--- src/rtl/hitmem_layer_addr_mgr.sv ---
// Per-layer hit-memory address manager: saturating write counters with status
// flags, plus a read sequencer that walks one layer's stored addresses.
module hitmem_layer_addr_mgr #(
  parameter int NLAYERS = 6,
  parameter int LAYER_W = 3,
  parameter int ADDR_W  = 5
) (
  input  logic               clock,
  input  logic               reset,
  input  logic               clear,
  input  logic               wr_valid,
  input  logic [LAYER_W-1:0] wr_layer,
  output logic               wr_accept,
  output logic [ADDR_W-1:0]  wr_addr,
  output logic [NLAYERS-1:0] full,
  output logic [NLAYERS-1:0] empty,
  output logic [NLAYERS-1:0] ovf,
  input  logic               rd_start,
  input  logic [LAYER_W-1:0] rd_layer,
  output logic               rd_valid,
  input  logic               rd_ready,
  output logic [ADDR_W-1:0]  rd_addr,
  output logic               rd_last,
  output logic               rd_busy,
  output logic               rd_done
);

  localparam logic [ADDR_W:0]  DEPTH_C = {1'b1, {ADDR_W{1'b0}}};
  localparam logic [LAYER_W:0] NL_C    = (LAYER_W+1)'(NLAYERS);

  typedef enum logic [1:0] {S_IDLE, S_RUN, S_DONE} state_t;

  logic [ADDR_W:0]    count_q [NLAYERS];
  logic [ADDR_W:0]    count_d [NLAYERS];
  logic [NLAYERS-1:0] ovf_q, ovf_d;
  state_t             state_q, state_d;
  logic [ADDR_W:0]    len_q, len_d;
  logic [ADDR_W-1:0]  idx_q, idx_d;

  logic               wr_legal, rd_legal, idx_is_last;
  logic [ADDR_W:0]    wr_cnt, rd_cnt;

  // Variable-layer lookups use a compare loop so an illegal layer reads as 0
  always_comb begin
    wr_cnt = '0;
    rd_cnt = '0;
    for (int i = 0; i < NLAYERS; i++) begin
      if (wr_layer == LAYER_W'(i)) wr_cnt = count_q[i];
      if (rd_layer == LAYER_W'(i)) rd_cnt = count_q[i];
    end
  end

  assign wr_legal  = {1'b0, wr_layer} < NL_C;
  assign rd_legal  = {1'b0, rd_layer} < NL_C;
  assign wr_accept = wr_valid & ~clear & wr_legal & (wr_cnt != DEPTH_C);
  assign wr_addr   = wr_cnt[ADDR_W-1:0];

  always_comb begin
    for (int i = 0; i < NLAYERS; i++) begin
      full[i]  = (count_q[i] == DEPTH_C);
      empty[i] = (count_q[i] == '0);
    end
  end

  assign ovf = ovf_q;

  always_comb begin
    ovf_d = ovf_q;
    for (int i = 0; i < NLAYERS; i++) count_d[i] = count_q[i];
    if (clear) begin
      ovf_d = '0;
      for (int i = 0; i < NLAYERS; i++) count_d[i] = '0;
    end else if (wr_valid && wr_legal) begin
      for (int i = 0; i < NLAYERS; i++) begin
        if (wr_layer == LAYER_W'(i)) begin
          if (count_q[i] != DEPTH_C) count_d[i] = count_q[i] + 1'b1;
          else                       ovf_d[i]   = 1'b1;
        end
      end
    end
  end

  // len may equal DEPTH, so compare in ADDR_W+1 bits
  assign idx_is_last = ({1'b0, idx_q} == (len_q - 1'b1));

  always_comb begin
    state_d = state_q;
    len_d   = len_q;
    idx_d   = idx_q;
    case (state_q)
      S_IDLE: begin
        if (rd_start) begin
          len_d   = rd_legal ? rd_cnt : '0;
          idx_d   = '0;
          state_d = (rd_legal && rd_cnt != '0) ? S_RUN : S_DONE;
        end
      end
      S_RUN: begin
        if (rd_ready) begin
          if (idx_is_last) state_d = S_DONE;
          else             idx_d   = idx_q + 1'b1;
        end
      end
      S_DONE:  state_d = S_IDLE;
      default: state_d = S_IDLE;
    endcase
    if (clear) state_d = S_IDLE;
  end

  assign rd_valid = (state_q == S_RUN);
  assign rd_last  = rd_valid & idx_is_last;
  assign rd_done  = (state_q == S_DONE);
  assign rd_busy  = (state_q != S_IDLE);
  assign rd_addr  = idx_q;

  always_ff @(posedge clock) begin
    if (reset) begin
      state_q <= S_IDLE;
      len_q   <= '0;
      idx_q   <= '0;
      ovf_q   <= '0;
      for (int i = 0; i < NLAYERS; i++) count_q[i] <= '0;
    end else begin
      state_q <= state_d;
      len_q   <= len_d;
      idx_q   <= idx_d;
      ovf_q   <= ovf_d;
      for (int i = 0; i < NLAYERS; i++) count_q[i] <= count_d[i];
    end
  end

endmodule

--- config.mk ---
export PLATFORM = ihp-sg13g2
export DESIGN_NAME = hitmem_layer_addr_mgr
export DESIGN_NICKNAME = d
export VERILOG_FILES = /design/src/rtl/hitmem_layer_addr_mgr.sv
export SDC_FILE = /design/constraint.sdc
export NUM_CORES = 1
export LEC_CHECK = 0
export BUFFER_PORTS_ARGS = -buffer_cell sg13g2_buf_2
export CAP_MARGIN = 20
export CORE_MARGIN = 20
export CORE_UTILIZATION = 51
export CTS_BUF_LIST = sg13g2_buf_8
export DETAILED_ROUTE_END_ITERATION = 6
export HOLD_SLACK_MARGIN = 0.1
export PLACE_DENSITY = 0.76
export SYNTH_ARGS = -nofsm -noshare
export SYNTH_HDL_FRONTEND = slang
export SYNTH_SLANG_ARGS = --single-unit
--- constraint.sdc ---
create_clock -name clock -period 2.07 [get_ports clock]
set_input_delay 0.414 -clock clock [delete_from_list [all_inputs] [get_ports clock]]
set_output_delay 0.414 -clock clock [all_outputs]
set_load 0.005 [all_outputs]
* Yosys cells after proc, flatten, opt, wreduce, memory -nomap -nowiden
Memories as Yosys holds them, arrays and structs flattened.
Index checks and enable logic that the tools add are counted.
** Storage, ports and cells
- Register bits :: 19
- RAM bits :: 36
- Input bits :: 12
- Output and inout bits :: 33
- Word-level logic and storage cells :: 136
- Memories :: 1
** Memory list
- count_q :: depth 6, bits a word 6, read ports 6, clocked after Yosys merged registers in 0, wr ports 6, RTL line 33 : logic [ADDR_W:0] count_q [NLAYERS];
** Operators by class
- Add/sub/neg operators :: 8
- Magnitude comparators :: 2
- Equality and inequality tests :: 30
- Multiplexer cells :: 45
- Bitwise gates (word level) :: 17
- Reductions and logical operators :: 24
** Operator list (number)
- $mux W6 :: 31
- $mux W36 :: 2
- $ne A6 B6 Y1 const B :: 7
- $add A6 B1 Y6 const B :: 6
- $eq A6 B6 Y1 const B :: 6
- $logic_not A6 Y1 :: 6
- $reduce_and A3 Y1 :: 7
- $mux W5 :: 3
- $eq A3 B2 Y1 const B :: 4
- $eq A3 B3 Y1 const B :: 4
- $pmux W5 S2 :: 1
- $mux W2 :: 4
- $not A1 Y1 :: 7
- $eq A3 B1 Y1 const B :: 2
- $eq A5 B6 Y1 :: 1
- $logic_not A3 Y1 :: 2
- $lt A3 B3 Y1 const B :: 2
- $or A1 B1 Y1 :: 6
- $reduce_bool A6 Y1 :: 1
- $sub A6 B1 Y6 const B :: 1
- $add A5 B1 Y5 const B :: 1
- $and A1 B1 Y1 :: 4
- $ne A2 B1 Y1 const B :: 2
- $ne A2 B2 Y1 const B :: 2
- other kinds (10) :: 14

* Logic depth before layout (Yosys ltp)
Gate-level depths: netlist of the first run.
- Depth after elaboration :: 12
- Gate-level depth with buffers :: 9
- Gate-level depth less buffers :: 7

* Worst setup path before layout of the first run
No wires, ideal clock.
- Kind :: in2out
- Start point :: input port wr_layer[0]
- End point :: output port wr_accept
- Arrival :: 1.265 ns
- Required time :: 1.656 ns
- Setup slack :: 0.391 ns
- Stages on the path :: 7
- Path buffers :: 3
- Path through :: buf_2 -> buf_4 -> buf_2 -> mux2_1 -> a21o_1 -> nor4_1 -> a221oi_1
** Between the ends
- Longest elaborated chain between the ends :: 9
- Elaborated cells between the ends (all ways) :: 16
- Those cells by class :: order compare (1); eq/ne (6); mux (6); bitwise (2); reduce/logical (1)
** Ends and longest elaborated chain
- start: declaration :: RTL line 12 : input logic [LAYER_W-1:0] wr_layer,
- $logic_not A3 Y1 :: RTL line 48 : if (wr_layer == LAYER_W'(i)) wr_cnt = count_q[i];
- $mux W6 (5 in a row) :: RTL line 48
- $mux W6 * :: RTL line 48
- named net wr_addr[2] :: RTL line 14 : output logic [ADDR_W-1:0] wr_addr,
- $ne A6 B6 Y1 * :: RTL line 55 : assign wr_accept = wr_valid & ~clear & wr_legal & (wr_cnt != DEPTH_C);
- $and A1 B1 Y1 * :: RTL line 55
- end: declaration :: RTL line 13 : output logic wr_accept,
The timed path passes the listed nets; every way through them passes the cells marked *.

* Worst setup path in the final report of the first run
- Start point :: input port wr_layer[0]
- End point :: output port wr_accept
** Between the ends
- Longest elaborated chain between the ends :: 9
- Elaborated cells between the ends (all ways) :: 16
- Those cells by class :: order compare (1); eq/ne (6); mux (6); bitwise (2); reduce/logical (1)
** Ends and longest elaborated chain (RTL line)
- $logic_not A3 Y1 :: 48
- $mux W6 (6 in a row) :: 48
- $ne A6 B6 Y1 :: 55
- $and A1 B1 Y1 * :: 55
Mark *: on every way between the ends. The rest lies on a longest branch, timed or not.

==> results of run 1 <==
-- layer usage --
layer	wire length (µm)	part of all wire [%]	vias up
Metal3	5340	43	69
Metal5	45	0.36	-
Metal2	6628	54	1404
Metal1	-	-	1645
Metal4	369	3.0	4
-- worst reg2reg max path: stages, from the launching register on --
cell and delay [ns]:
sg13g2_dfrbpq_1 0.22, sg13g2_nor4_2 0.20, sg13g2_xnor2_1 0.11, sg13g2_a221oi_1 0.18, sg13g2_or3_1 0.18, sg13g2_buf_1 0.21, sg13g2_a21oi_1 0.11, sg13g2_o21ai_1 0.10
sg13g2_a21oi_1 0.08
-- final cells by class --
type	count	area, µm²	area share, %
clock buffers	9	212.3	2.859
clock inverters	1	5.443	0.07331
inverters	9	50.80	0.6843
multi-input cells	329	3495	47.07
flip-flops and latches	55	2694	36.29
tie cells	55	399.2	5.376
repair buffers	67	567.9	7.649
-- power by group --
group          total [W]  switching, W  internal, W
logic           0.000121     0.0000730    0.0000476
clock network   0.000578      0.000256     0.000322
registers        0.00145    0.00000563      0.00145
total            0.00215      0.000335      0.00182
-- per-stage QoR --
step	util [%]	power, W
floorplan	-	0.001560
global placement	57.55	0.001580
detailed placement	57.55	0.001584
CTS	59.29	0.002163
global route	59.29	0.002210
finish	59.29	0.002150
-- state kept, by name (all words and copies together) (netlist names) --
| signal | flops |
|---|---|
| ovf | 6 |
| rd_addr | 5 |
| count_q | 36 |
| len_q | 6 |
| state_q | 2 |
-- cells in the mapped netlist, types with 3 or more instances --
cell / count
sg13g2_nor2_1: 64
sg13g2_dfrbpq_1: 55
sg13g2_a21oi_1: 30
sg13g2_buf_1: 25
sg13g2_nand2_1: 25
sg13g2_xor2_1: 24
sg13g2_mux2_1: 22
sg13g2_nor2b_1: 22
sg13g2_and2_1: 17
sg13g2_o21ai_1: 17
sg13g2_a22oi_1: 14
sg13g2_nand3_1: 11
sg13g2_and3_1: 10
sg13g2_xnor2_1: 10
sg13g2_buf_2: 9
sg13g2_inv_1: 8
sg13g2_nor3_1: 8
sg13g2_nor4_1: 8
sg13g2_nand2b_1: 7
sg13g2_or2_1: 7
sg13g2_a221oi_1: 6
sg13g2_buf_4: 6
sg13g2_nand4_1: 6
sg13g2_a21oi_2: 3
sg13g2_buf_8: 3
sg13g2_mux4_1: 3
sg13g2_nor2_2: 3
sg13g2_nor2b_2: 3
-- layout by cell type, fill, tap and decap left out, types with 11 or more instances in the layout --
| master | count |
|---|---|
| sg13g2_a22oi_1 | 14 |
| sg13g2_tiehi | 55 |
| sg13g2_a21oi_1 | 30 |
| sg13g2_nor2_1 | 64 |
| sg13g2_nand2_1 | 25 |
| sg13g2_xor2_1 | 24 |
| sg13g2_nor2b_1 | 22 |
| sg13g2_o21ai_1 | 17 |
| sg13g2_buf_1 | 22 |
| sg13g2_and2_1 | 17 |
| sg13g2_buf_2 | 45 |
| sg13g2_mux2_1 | 22 |
| sg13g2_dfrbpq_1 | 55 |
| sg13g2_nand3_1 | 11 |
-- how the worst max path moves through the flow --
stage | start | endpoint | slack [ns] | cells after the start
CTS | wr_layer[0] | wr_accept | 0.24 | 8
global placement | wr_layer[0] | wr_accept | 0.25 | 8
floorplan | wr_layer[0] | wr_accept | 0.39 | 7
detailed placement | wr_layer[0] | wr_accept | 0.23 | 8
finish | wr_layer[0] | wr_accept | 0.23 | 8
global route | wr_layer[0] | wr_accept | 0.18 | 8
-- cells by family after synthesis --
group / count (synthesis) / share of synthesized area [%]
muxes: 25 / 7.649
AOI/OAI and AO/OA: 72 / 10.94
other: 1 / 0.1081
buffers and inverters: 53 / 7.703
xor gates and xnor gates: 34 / 7.352
DFF: 55 / 40.14
and+or+nand+nor: 198 / 26.11
==> impl_summary.txt, run 1 <==
----------------------------------------------------
[Timing]
  Clock Skews ... approximately 0.0038 ns
  Fin. Hold Viols ... 0
  Remaining max-slew budget at the tightest pin ... 89.95%
  Setup TNS Final ... 0 ns
  Final period util ... between 80% and 90%
  Min Clock Period, post-route ... 1.840 ns
  Number of setup violations in the final report ... 0
  Final Slew Violations ... 0
  Max Freq ... 543.3 MHz
  Worst Setup Slack, final ... 0.2295 ns
  Slew at the pin with the worst max-slew slack ... between 0.2 and 0.3 ns
  Unrepaired setup endpoints after global routing ... no
  Pins over their fanout limit ... 0
  Hold slack ... 0.2801 ns

[Floorplan]
  Initial core utilization ... 53.61%
  Number of tap cells added at floorplan ... 0
  Die boundary width ... 154.7 µm
  Die Outline Area ... 23940 µm²
  Floorplan row count ... 29
  Boundary pin count ... 45
  Core footprint ... 12520 µm²
  Height of the die ... 154.7 µm

[Finish]
  Fraction of layout instances using a drive strength above 1 ... 12.76%
  Area growth from synthesis to layout ... 10.59%
  Antenna Diode Count ... 0
  Layout fillers ... 706
  Final-stage net count ... 538
  Post-layout instance area ... between 7000 and 8000 µm²
  Post-Layout Cell Count ... 525

[Placed design]
  Total placed cells including tap cells ... roughly 500
  Detail Placement HPWL ... approximately 9.8 mm
  Number of port buffers ... 44
  RePlAce Congestion ... 0.5177
  Setup WS pre-CTS ... 0.2310 ns
  Area of placed instances ... 7207 µm²

[Global route]
  Via count of the first global-routing pass ... 3086
  Total congestion overflow after global routing ... 0
  All-Layer GR Usage ... 7.227%
  GRT Metal2 Usage ... 18.79%
  Busiest layer in global routing ... Metal2
  Metal4 capacity usage during global routing ... 0%
  GR Util Metal3 ... 11.05%
  Largest net degree at the start of global routing ... 9
  First-pass GRT wire length ... 19.76 mm
  Antenna violations before repair ... 0

[Setup path]
  WP buf/inv ... 3
  Critical-path cell list ... buf_2 > buf_1 > mux4_1 > and2_1 > a21o_1 > nor4_1 > a221oi_1 > buf_2
  CP arrival ... about 1.4 ns
  Reg-to-reg critical path startpoint ... len_q[2]
  Worst Path Class, Setup ... input port to output port
  Required time of the worst setup path ... 1.66 ns
  Top cell by count, worst path ... sg13g2_buf_2
  Setup slack on the worst flop-to-flop path ... 0.55 ns
  Largest incremental delay on the critical path ... 0.17 ns
  Highest-delay cell along the critical path ... sg13g2_buf_1
  CP Max Fanout ... 8
  Reg2reg path depth ... 8
  CP Launch Type ... input port
  Endpoint of the worst register-to-register path ... rd_addr[1]
  CP top delay family ... buffers and inverters
  Crit. End Element ... output port

[Yosys]
  Post-synth top area cell ... sg13g2_dfrbpq_1
  Post-synthesis sequential area ratio ... 40.14%
  Area share of the largest cell type after synthesis ... 40.14%
  Count of yosys warnings during synthesis ... 1
  Mapped Avg Cell Area ... 15.33 µm²
  Number of distinct library cells after synthesis ... 39
  Post-Syn Instances ... 438
  Most area-consuming cells after synthesis ... sg13g2_dfrbpq_1, sg13g2_nor2_1, sg13g2_mux2_1
  Synthesized area ... 6713 µm²
  Post-synthesis sequential element count ... 55
  Most used flip-flop cell after synthesis ... sg13g2_dfrbpq_1

[Routing]
  Detailed router's first-iteration violation count ... around 150
  Final wirelength ... ~12 mm
  Count of vias placed by the detailed router ... 3122
  Detailed-route DRC error count ... 0
  DR pass1 iterations ... 4
  Routed len/inst ... 23.59 µm
  Vias per inst ... 5.947
  Post-route ant nets ... 0

[Pwr]
  Highest ir drop seen on vdd ... 4.132 mV
  Power per unit of standard cell area ... ~290 nW/µm²
  Leakage power summed over all cells ... 346.6 nW

[Clock tree]
  Clock tree sinks ... 55
  Skew-Pair Late Insertion Delay ... 0.18 ns
  CTS hold repair buffers ... 0
  Register clock-pin slew on the reported worst setup and hold paths ... 0.03 ns
  Total of cells resized after clock tree synthesis ... 0
  CTS tree ... built
  Number of buffers inserted by post-CTS setup repair ... 0
  Number of buffers inserted during clock tree synthesis ... 9
  Worst-case clock buffer depth ... 2
  Buffer cell driving the clock tree root ... sg13g2_buf_8
  H-tree depth reported by CTS ... 3

[Hold path]
  Launch point of the worst hold path ... ovf[0]
  Cells on Worst Hold Path ... 2
  Hold Crit Endpoint ... ovf[0]
  Path class of the lowest-slack min-delay path ... flop to flop

[Run]
  Number of max-cap violations ... 0

[Run status]
  Run status ... finished clean

----------------------------------------------------
Note: power is estimated with default switching activity, not from simulation.
==> inputs of run 2 (changes only) <==
--- a/config.mk
+++ b/config.mk
@@ -7,9 +7,9 @@
 export LEC_CHECK = 0
 export BUFFER_PORTS_ARGS = -buffer_cell sg13g2_buf_2
 export CAP_MARGIN = 20
-export CORE_MARGIN = 20
+export CORE_MARGIN = 35
 export CORE_UTILIZATION = 51
-export CTS_BUF_LIST = sg13g2_buf_8
+export CTS_BUF_LIST = sg13g2_buf_8 sg13g2_buf_16
 export DETAILED_ROUTE_END_ITERATION = 6
 export HOLD_SLACK_MARGIN = 0.1
 export PLACE_DENSITY = 0.76
==> impl_summary.txt, run 2 (synthesis gave the netlist of run 1 again) <==
----------------------------------------------------
[Timing]
  Number of setup violations in the final report ... 0
  Hold slack ... 0.2814 ns
  Pins over their fanout limit ... 0
  Final period util ... 90.00%
  Clock Skews ... 0.003798 ns
  Slew at the pin with the worst max-slew slack ... 0.2621 ns
  Unrepaired setup endpoints after global routing ... no
  Final Slew Violations ... 0
  Max Freq ... 536.8 MHz
  Remaining max-slew budget at the tightest pin ... 89.55%
  Min Clock Period, post-route ... 1.863 ns
  Fin. Hold Viols ... 0
  Setup TNS Final ... 0 ns

[Setup path]
  Critical Path Source ... wr_layer[0]
  Reg-to-reg critical path startpoint ... len_q[2]
  Largest incremental delay on the critical path ... roughly 0.18 ns
  CP top delay family ... buffers and inverters
  CP arrival ... 1.45 ns
  Critical-path cell list ... buf_2 > buf_2 > buf_1 > mux2_1 > a22oi_1 > o21ai_1 > a21oi_1 > a221oi_1 > buf_2
  Highest-delay cell along the critical path ... sg13g2_mux2_1
  CP Launch Type ... input port
  WP buf/inv ... 4
  Worst Path Class, Setup ... input port to output port
  CP Max Fanout ... 8
  Crit. End Element ... output port
  Top cell by count, worst path ... sg13g2_buf_2
  Required time of the worst setup path ... 1.66 ns

[Floorplan]
  Die boundary width ... 184.7 µm
  Initial core utilization ... between 50% and 60%
  Number of tap cells added at floorplan ... 0
  Boundary pin count ... 45
  Core footprint ... approximately 13000 µm²
  Die Outline Area ... 34130 µm²
  Height of the die ... 184.7 µm
  Floorplan row count ... 29

[Clock tree]
  Worst-case clock buffer depth ... 2
  CTS hold repair buffers ... 0
  H-tree depth reported by CTS ... 3
  Number of buffers inserted during clock tree synthesis ... 9
  Number of buffers inserted by post-CTS setup repair ... 0
  Skew-Pair Late Insertion Delay ... 0.18 ns
  CTS tree ... built
  Register clock-pin slew on the reported worst setup and hold paths ... around 0.030 ns
  Buffer cell driving the clock tree root ... sg13g2_buf_8
  Clock tree sinks ... 55
  Total of cells resized after clock tree synthesis ... 0

[Pwr]
  Highest ir drop seen on vdd ... ~5.4 mV
  Cell-internal power ... approximately 0.0018 W
  Proportion of total power due to net switching ... 15.81%
  Proportion of power drawn by the clock network ... 27.1%
  Net switching power ... between 0.0003 and 0.0004 W
  Leakage power summed over all cells ... 350.5 nW
  Combinational power share ... 5.6%
  Power Total ... roughly 0.0022 W
  Power per unit of standard cell area ... 289.7 nW/µm²
  Power share of the sequential group ... 67.3%

[Global route]
  All-Layer GR Usage ... 5.321%
  First-pass GRT wire length ... roughly 21 mm
  Via count of the first global-routing pass ... roughly 3100
  Largest net degree at the start of global routing ... 9
  Antenna violations before repair ... 0
  Total congestion overflow after global routing ... 0

[Finish]
  Final-stage net count ... around 540
  Fraction of layout instances using a drive strength above 1 ... around 13%
  Layout fillers ... 680
  Antenna Diode Count ... 0
  Largest reg by FF count ... count_q
  Area growth from synthesis to layout ... 10.92%
  Max FFs per register ... 36
  Most frequent standard cell in the layout excluding fill and tap cells ... sg13g2_nor2_1
  Final standard cell utilization of the core ... 59.46%
  Highest-count cells in the layout ignoring fill and taps ... sg13g2_nor2_1, sg13g2_dfrbpq_1, sg13g2_tiehi

[Routing]
  DR pass1 iterations ... 4
  Vias per inst ... 6.045
  Final wirelength ... 13.39 mm
  Routed len/inst ... 25.35 µm
  Count of vias placed by the detailed router ... 3192
  Post-route ant nets ... 0
  Detailed-route DRC error count ... 0
  Detailed router's first-iteration violation count ... 141

[Run]
  Number of max-cap violations ... 0

[Placed design]
  Number of port buffers ... 44
  Detail Placement HPWL ... 10.78 mm
  RePlAce Congestion ... 0.5090

[Run status]
  Run status ... finished clean

[Hold path]
  Path class of the lowest-slack min-delay path ... flop to flop
  Launch point of the worst hold path ... ovf[0]

----------------------------------------------------
## run 2: worst register-to-register path: stages, from the launching register on
cell	delay [ns]
sg13g2_dfrbpq_1	0.22
sg13g2_nor4_2	0.23
sg13g2_xnor2_1	0.10
sg13g2_a221oi_1	0.18
sg13g2_or3_1	0.21
sg13g2_buf_1	0.20
sg13g2_a21oi_2	0.09
sg13g2_o21ai_1	0.10
sg13g2_a21oi_1	0.08
## run 2: cell type report
cell class                      instances  area [µm²]  share of cell area (%)
Inverter                                9       50.80                  0.6823
Clock buffer                            9       212.3                   2.851
Clock inverter                          1       5.443                 0.07310
Sequential cell                        55        2694                   36.18
Timing Repair Buffer                   70       589.7                   7.919
Tie cell                               55       399.2                   5.361
Multi-Input combinational cell        329        3495                   46.93
## run 2: path summary, 6_finish.rpt
path	slack (ns)	to	cells after the start
setup / recovery	0.21	wr_accept	9
hold reg to reg	0.28	ovf[0]	2
setup reg to reg	0.56	rd_addr[3]	8
hold / removal	0.28	ovf[0]	2
## run 2: per-stage QoR
step | instances | instance area, µm² | setup slack, ns
final | 528 | 7446 | 0.2070
after global routing | 528 | 7446 | 0.1127
after CTS | 528 | 7446 | 0.2206
after detailed placement | 518 | 7229 | 0.2180
after global placement | 518 | 7229 | 0.2702
after floorplan | 492 | 7105 | 0.3909
## run 2: power groups by stage
stage | sequential, W | combinational (W) | clock [W]
CTS | 0.00145 | 0.000120 | 0.000595
detailed placement | 0.00147 | 0.000120 | 0
floorplan | 0.00146 | 0.0000970 | 0
global placement | 0.00147 | 0.000117 | 0
global route | 0.00145 | 0.000134 | 0.000632
finish | 0.00145 | 0.000122 | 0.000584
## run 2: layer usage
metal	global-route usage [%]	vias to the layer above	wire length (µm)
Metal5	0	-	0
Metal4	0	0	646
Metal3	7.872	123	5585
Metal2	14.07	1420	7154
Metal1	-	1649	-
==> inputs of run 3 (changes only) <==
==> constraint.sdc (replaced) <==
create_clock -name clock -period 1.9 [get_ports clock]
set_input_delay 0.38 -clock clock [delete_from_list [all_inputs] [get_ports clock]]
set_output_delay 0.38 -clock clock [all_outputs]
set_load 0.005 [all_outputs]
==> impl_summary.txt, run 3 (synthesis gave the netlist of run 1 again) <==
----------------------------------------------------
[Floorplan]
  Floorplan row count ... 29
  Boundary pin count ... 45
  Die Outline Area ... ~34000 µm²
  Number of tap cells added at floorplan ... 0
  Core footprint ... between 10000 and 15000 µm²
  Die boundary width ... around 180 µm
  Initial core utilization ... 53.61%
  Height of the die ... 184.7 µm

[Clock tree]
  H-tree depth reported by CTS ... 3
  Number of buffers inserted by post-CTS setup repair ... 0
  Clock tree sinks ... 55
  CTS hold repair buffers ... 0
  Total of cells resized after clock tree synthesis ... 0
  Skew-Pair Late Insertion Delay ... 0.18 ns
  Number of buffers inserted during clock tree synthesis ... 9
  Register clock-pin slew on the reported worst setup and hold paths ... approximately 0.030 ns
  Worst-case clock buffer depth ... 2
  CTS tree ... built
  Buffer cell driving the clock tree root ... sg13g2_buf_8

[Setup path]
  Critical-path cell list ... buf_2 > buf_1 > nor2b_1 > a22oi_1 > or2_1 > o21ai_1 > nor4_1 > a221oi_1 > buf_2
  Crit. End Element ... output port
  Setup slack on the worst flop-to-flop path ... 0.43 ns
  CP Launch Type ... input port
  Highest-delay cell along the critical path ... sg13g2_nor4_1
  Reg2reg path depth ... 8
  Largest incremental delay on the critical path ... 0.20 ns
  Endpoint of the worst register-to-register path ... rd_addr[3]
  CP arrival ... roughly 1.4 ns
  Top cell by count, worst path ... sg13g2_buf_2
  Required time of the worst setup path ... 1.52 ns
  CP Max Fanout ... 7
  Reg-to-reg critical path startpoint ... len_q[2]
  Worst Path Class, Setup ... input port to output port
  Critical Path Source ... wr_layer[0]

[Timing]
  Fin. Hold Viols ... 0
  Unrepaired setup endpoints after global routing ... no
  Setup TNS Final ... 0 ns
  Final Slew Violations ... 0
  Remaining max-slew budget at the tightest pin ... around nine tenths
  Hold slack ... 0.2854 ns
  Number of setup violations in the final report ... 0
  Clock Skews ... 0.004236 ns
  Worst Setup Slack, final ... 0.09843 ns
  Slew at the pin with the worst max-slew slack ... between 0.2 and 0.25 ns
  Pins over their fanout limit ... 0
  Min Clock Period, post-route ... 1.802 ns
  Final period util ... 94.82%
  Max Freq ... 555.1 MHz

[Placed design]
  RePlAce Congestion ... 0.5069
  Number of port buffers ... 44
  Setup WS pre-CTS ... ~0.13 ns
  Area of placed instances ... 7223 µm²
  Detail Placement HPWL ... between 10 and 15 mm

[Run status]
  Run status ... finished clean

[Routing]
  DR pass1 iterations ... 5
  Post-route ant nets ... 0
  Final wirelength ... approximately 13 mm
  Count of vias placed by the detailed router ... 3099
  Detailed router's first-iteration violation count ... approximately 170
  Vias per inst ... about 5.9
  Routed len/inst ... 25.44 µm
  Detailed-route DRC error count ... 0

[Global route]
  Antenna violations before repair ... 0
  Total congestion overflow after global routing ... 0
  First-pass GRT wire length ... slightly above 20 mm
  All-Layer GR Usage ... ~5.3%
  Via count of the first global-routing pass ... approximately 3100
  Largest net degree at the start of global routing ... 9

[Hold path]
  Path class of the lowest-slack min-delay path ... flop to flop
  Cells on Worst Hold Path ... 2
  Launch point of the worst hold path ... ovf[0]
  Hold Crit Endpoint ... ovf[0]

[Finish]
  Largest reg by FF count ... count_q
  Antenna Diode Count ... 0
  Max FFs per register ... 36
  Post-layout instance area ... 7441 µm²
  Highest-count cells in the layout ignoring fill and taps ... sg13g2_nor2_1, sg13g2_dfrbpq_1, sg13g2_tiehi
  Fraction of layout instances using a drive strength above 1 ... 12.90%
  Area growth from synthesis to layout ... 10.84%
  Most frequent standard cell in the layout excluding fill and tap cells ... sg13g2_nor2_1
  Final-stage net count ... 540

[Pwr]
  Leakage power summed over all cells ... 348.5 nW
  Power per unit of standard cell area ... 315.5 nW/µm²
  Power Total ... approximately 0.0023 W
  Highest ir drop seen on vdd ... 5.000 mV

[Run]
  Number of max-cap violations ... 0

----------------------------------------------------
-- run 3: changes by cell type in the layout (fill, tap and decap cells not counted), sizes merged --
cell,previous run,this run
buf,79,78
-- run 3: per-stage QoR --
| stage | instances | util, % |
|---|---|---|
| final | 527 | 59.42 |
| after global routing | 527 | 59.42 |
| after CTS | 527 | 59.42 |
| after detailed placement | 517 | 57.68 |
| after global placement | 517 | 57.68 |
| after floorplan | 492 | - |
-- run 3: critical path: cells and delay by family --
kind | cells | cell delay [ns]
simple gates | 3 | 0.38
buf+inv | 3 | 0.35
compound gates | 3 | 0.30
-- run 3: worst max-delay path by stage --
stage / to / slack (ns) / cells past startpoint
6_report: wr_accept / 0.1 / 9
4_1_cts: wr_accept / 0.12 / 9
3_3_place_gp: wr_accept / 0.17 / 9
3_5_place_dp: wr_accept / 0.13 / 9
2_1_floorplan: wr_accept / 0.29 / 7
5_1_grt: wr_accept / 0.03 / 9
-- run 3: per-layer routing --
layer   vias up  share of wire (%)  track usage (%)  wire, µm
Metal1     1647                  -                -         -
Metal4        4                4.0                0       541
Metal5        -              0.052                0         7
Metal3       87                 42            8.045      5609
Metal2     1361                 54            13.65      7250
-- run 3: cell type report --
class                           count  area, µm²
Multi-Input combinational cell    329       3495
Sequential cell                    55       2694
Timing Repair Buffer               69      584.2
Tie cell                           55      399.2
Clock inverter                      1      5.443
Clock buffer                        9      212.3
Inverter                            9      50.80
Fill cell                         684       5082
-- run 3: where the power goes --
group / switching (W) / total, W / internal [W]
clock: 0.000283 / 0.000634 / 0.000351
combinational: 0.0000796 / 0.000132 / 0.0000527
sequential: 0.00000617 / 0.00158 / 0.00157
total: 0.000369 / 0.00235 / 0.00198
